## src/rtl/alu_74ls381.sv

```systemverilog
// alu_74ls381 -- registered 4-bit ALU with the 74LS381 function set.
// Two 4-bit operands and a 3-bit select produce a 4-bit result and a
// carry/borrow flag, both registered (one cycle of latency).
// Optional feature: define ALU381_CIN_EN to add the cin port. cin is the
// carry-in for add and the borrow-in for both subtracts. Without the macro
// the port does not exist and all arithmetic uses 0.
module alu_74ls381 (
  input  logic       clk,
  input  logic       rst_n,
  input  logic [3:0] a,
  input  logic [3:0] b,
  input  logic [2:0] s,
`ifdef ALU381_CIN_EN
  input  logic       cin,
`endif
  output logic [3:0] f,
  output logic       c
);

  // Function select encodings.
  localparam logic [2:0] OP_CLEAR  = 3'b000;
  localparam logic [2:0] OP_B_SUB_A = 3'b001;
  localparam logic [2:0] OP_A_SUB_B = 3'b010;
  localparam logic [2:0] OP_ADD    = 3'b011;
  localparam logic [2:0] OP_XOR    = 3'b100;
  localparam logic [2:0] OP_OR     = 3'b101;
  localparam logic [2:0] OP_AND    = 3'b110;
  localparam logic [2:0] OP_PRESET = 3'b111;

  // Carry/borrow-in, forced to 0 when the port is not built.
  logic       carry_in;
`ifdef ALU381_CIN_EN
  assign carry_in = cin;
`else
  assign carry_in = 1'b0;
`endif

  // Operands widened to 5 bits so bit 4 of the result is the carry, or the
  // borrow (bit 4 is set exactly when the true difference is negative).
  logic [4:0] a_ext;
  logic [4:0] b_ext;
  logic [4:0] cin_ext;
  logic [4:0] sum_ba;
  logic [4:0] sum_ab;
  logic [4:0] sum_add;

  assign a_ext   = {1'b0, a};
  assign b_ext   = {1'b0, b};
  assign cin_ext = {4'b0000, carry_in};
  assign sum_ba  = b_ext - a_ext - cin_ext;
  assign sum_ab  = a_ext - b_ext - cin_ext;
  assign sum_add = a_ext + b_ext + cin_ext;

  logic [3:0] f_q;
  logic [3:0] f_d;
  logic       c_q;
  logic       c_d;

  // Next-state selection of result and flag from the function select.
  always_comb begin
    f_d = 4'b0000;
    c_d = 1'b0;
    unique case (s)
      OP_CLEAR: begin
        f_d = 4'b0000;
        c_d = 1'b0;
      end
      OP_B_SUB_A: begin
        f_d = sum_ba[3:0];
        c_d = sum_ba[4];
      end
      OP_A_SUB_B: begin
        f_d = sum_ab[3:0];
        c_d = sum_ab[4];
      end
      OP_ADD: begin
        f_d = sum_add[3:0];
        c_d = sum_add[4];
      end
      OP_XOR: f_d = a ^ b;
      OP_OR:  f_d = a | b;
      OP_AND: f_d = a & b;
      OP_PRESET: f_d = 4'b1111;
      default: begin
        f_d = 4'b0000;
        c_d = 1'b0;
      end
    endcase
  end

  // Output register; an asynchronous reset clears it immediately.
  always_ff @(posedge clk or negedge rst_n) begin
    if (!rst_n) begin
      f_q <= 4'b0000;
      c_q <= 1'b0;
    end else begin
      f_q <= f_d;
      c_q <= c_d;
    end
  end

  assign f = f_q;
  assign c = c_q;

endmodule

```

## config.mk

```make
export PLATFORM = ihp-sg13g2
export DESIGN_NAME = alu_74ls381
export DESIGN_NICKNAME = d
export VERILOG_FILES = /design/src/rtl/alu_74ls381.sv
export SDC_FILE = /design/constraint.sdc
export NUM_CORES = 1
export LEC_CHECK = 0
export ABC_AREA = 1
export ABC_CLOCK_PERIOD_IN_PS = 1900
export BUFFER_PORTS_ARGS = -buffer_cell sg13g2_buf_4
export CELL_PAD_IN_SITES_DETAIL_PLACEMENT = 0
export CELL_PAD_IN_SITES_GLOBAL_PLACEMENT = 1
export CORE_AREA = 18 18 81 84
export CTS_BUF_LIST = sg13g2_buf_8 sg13g2_buf_16
export DETAILED_ROUTE_END_ITERATION = 12
export DIE_AREA = 0 0 99 102
export PLACE_DENSITY = 0.63
export SKIP_LAST_GASP = 1
export SLEW_MARGIN = 25
export SYNTH_ARGS = -nofsm -noshare
export SYNTH_HDL_FRONTEND = slang
export SYNTH_SLANG_ARGS = --single-unit
```

## constraint.sdc

```tcl
create_clock -name clk -period 1.9 [get_ports clk]
set_clock_uncertainty 0.1 [all_clocks]
set_input_delay 0.38 -clock clk [delete_from_list [all_inputs] [get_ports clk]]
set_output_delay 0.38 -clock clk [all_outputs]
set_load 0.05 [all_outputs]
```

==> flow_summary.json <==
{
  "outcome": "finished, final reports clean",
  "fin_ws_ps": 618,
  "synthXorXnorAreaFrac_pct": 7.95,
  "worst_path_dominant_cell_family": "simple AND/OR/NAND/NOR gates",
  "period_needed_ps": 1280,
  "postCtsHoldBufs": 0,
  "grt_pass1_vias": 720,
  "drv_fanout": 0,
  "p_int_w": 0.000326,
  "worst_pin_slew_ps": 388,
  "cts-root-buf": "buf_8",
  "post-synth-top-count-cell": "nand2_1",
  "h-tree-depth": 1,
  "die_area_um2": 10100,
  "p_per_area_nw_per_um2": 311,
  "critical_path.max_fanout": 7,
  "synthMuxAreaShare_pct": 0,
  "rsz0062_at_grt": "false",
  "drtPass1Iterations": 4,
  "die_w_um": 99,
  "ys_top_cells_by_count": "24 x nand2_1, 21 x inv_1, 11 x nand3_1, 9 x nor2_1",
  "synth_seq_cells": 5,
  "n_fill_cell": 292,
  "power.share.sequential_pct": 36.4,
  "io_buffers": 17,
  "grt_pass1_wl_um": 3980,
  "syn_inst": 109,
  "gp_congestion": 0.472,
  "end_kind": "flip-flop",
  "max_stage_delay_ps": 230,
  "multiInputGateArea_um2": 729,
  "ys_seq_area_share_pct": 22.4,
  "cts-resized-gates": 0,
  "critical_path_arrival_ps": 1180,
  "place_hpwl_um": 2010,
  "synth_comb_area_leader": "simple AND/OR/NAND/NOR gates",
  "row_count": 17,
  "core_area_um2": 4010,
  "num_vias": 707,
  "syn_nets": 122,
  "ant_nets": 0,
  "area_delta_synth_final_pct": 29.5,
  "crit_required_ps": 1800,
  "synth.avg_cell_area_um2": 10.1,
  "fin_crit_sh_pct": 67.5,
  "cts_sinks": 5,
  "grt_overflow": 0,
  "cts_tree": "built",
  "cp_num_buf_inv": 1,
  "maxCapViolCount": 0,
  "synth_cell_types": 15,
  "p_sw_w": 0.000115,
  "synth_area_leaders": "dfrbpq_1 22%, nand2_1 16%, inv_1 10%",
  "synthesis.area_um2": 1100,
  "nNetsFinal": 144,
  "drc": 0,
  "synth.largest_area_cell": "dfrbpq_1",
  "antenna_cells": 0,
  "clkPwrFrac_pct": 34.6,
  "drt_iter0_drc": 54,
  "antenna_found_initial": 0,
  "crit_type": "in -> reg",
  "cts.clk_slew.worst_paths_ps": 20,
  "p_leak_nw": 166,
  "synth_flop_cell": "dfrbpq_1",
  "metal2_length_um": 1340,
  "crit_cells": 8,
  "synth_compound_area_share_pct": 17.4,
  "finalMaxSlewViolations": 0,
  "holdWs_ps": 355,
  "pre_cts_slack_ps": 491,
  "post-cts-setup-buffer-count": 0,
  "max_freq_ghz": 0.780,
  "yosys.area_share.simple_pct": 41.2,
  "start_util_pct": 27.3,
  "metal4_length_um": 12,
  "drive_gt1_share_pct": 16.2,
  "cts_buffers": 3,
  "pin_count": 18,
  "combPwrFrac_pct": 29.0,
  "synth_top_area_share_pct": 22.4,
  "totalWireLength_um": 2400,
  "min_path_type": "in -> async",
  "grt_usage_pct": 3.62,
  "grt_max_degree": 8,
  "swShare_pct": 26.1,
  "cts_buffer_depth": 2,
  "cpMostUsedCell": "nand2_1",
  "setup_tns_ps": 0,
  "die_h_um": 102,
  "routed-wl-metal3_um": 1040,
  "relSlewSlack_pct": 84.5,
  "finalInstanceArea_um2": 1420,
  "cp_slowest_cell": "xnor2_1",
  "critPathLaunchType": "input pin",
  "placed_cell_area_um2": 1340,
  "path_cells": "buf_4, xnor2_1, nand3_1, nand2_1, nand2_1, nand2_1, a21oi_1, nand3_1",
  "via_per_inst": 5.44,
  "finalSetupViolCount": 0,
  "yosysWarnings": 1,
  "taps": 0,
  "finalHoldViolations": 0,
  "regArea_um2": 245,
  "irDropWorstVdd_uv": 590,
  "drt-wirelength-per-cell_um": 18.4
}
flip-flops by register name, indices dropped and copies added (netlist names):
register and flops:
c 1, f 4
final cells by class:
type,count,area share (%)
inverters,22,8.57
clock inverters,1,0.384
repair buffers,17,17.4
flip-flops and latches,5,17.3
multi-input cells,82,51.4
clock buffers,3,4.99
how the worst max path moves through the flow:
stage,slack (ps),to,start
after CTS,620,f[3]$_DFF_PN0_,a[1]
final,620,f[3]$_DFF_PN0_,b[1]
after global placement,480,f[3]$_DFF_PN0_,b[1]
after floorplan,750,f[3]$_DFF_PN0_,b[1]
after global routing,490,f[3]$_DFF_PN0_,b[1]
after detailed placement,490,f[3]$_DFF_PN0_,a[1]
power groups by stage:
stage / logic, W / clock network, W / registers, W
floorplan: 0.0000567 / 0 / 0.000184
global placement: 0.000129 / 0 / 0.000161
detailed placement: 0.000129 / 0 / 0.000161
CTS: 0.000129 / 0.000155 / 0.000161
global route: 0.000143 / 0.000164 / 0.000162
finish: 0.000128 / 0.000153 / 0.000161
through the flow:
stage / instances / total power, W / utilization, %
2_1_floorplan: 109 / 0.000241 / -
3_3_place_gp: 126 / 0.000291 / 33.5
3_5_place_dp: 126 / 0.000290 / 33.5
4_1_cts: 130 / 0.000445 / 35.4
5_1_grt: 130 / 0.000468 / 35.4
6_report: 130 / 0.000441 / 35.4
layout by cell type (no fill, tap or decap), drive strengths merged:
cell type,instances
a21o,1
a21oi,8
a22oi,3
buf,20
dfrbpq,5
inv,23
nand2,24
nand2b,3
nand3,11
nand4,2
nor2,9
nor3,7
o21ai,8
xnor2,5
xor2,1
metal layers:
| metal | up-vias | share of wire (%) | track usage (%) |
|---|---|---|---|
| Metal3 | 3 | 44 | 5.43 |
| Metal2 | 305 | 56 | 9.45 |
| Metal5 | - | 0 | 0 |
| Metal1 | 399 | - | - |
| Metal4 | 0 | 0.50 | 0 |
kinds of logic (layout without fill, tap and decap cells):
group	count (synthesis)	count (layout)
simple gates	56	56
xor+xnor	6	6
buf+inv	22	43
flops	5	5
compound gates	20	20
Power figures use the tool's default switching activity.
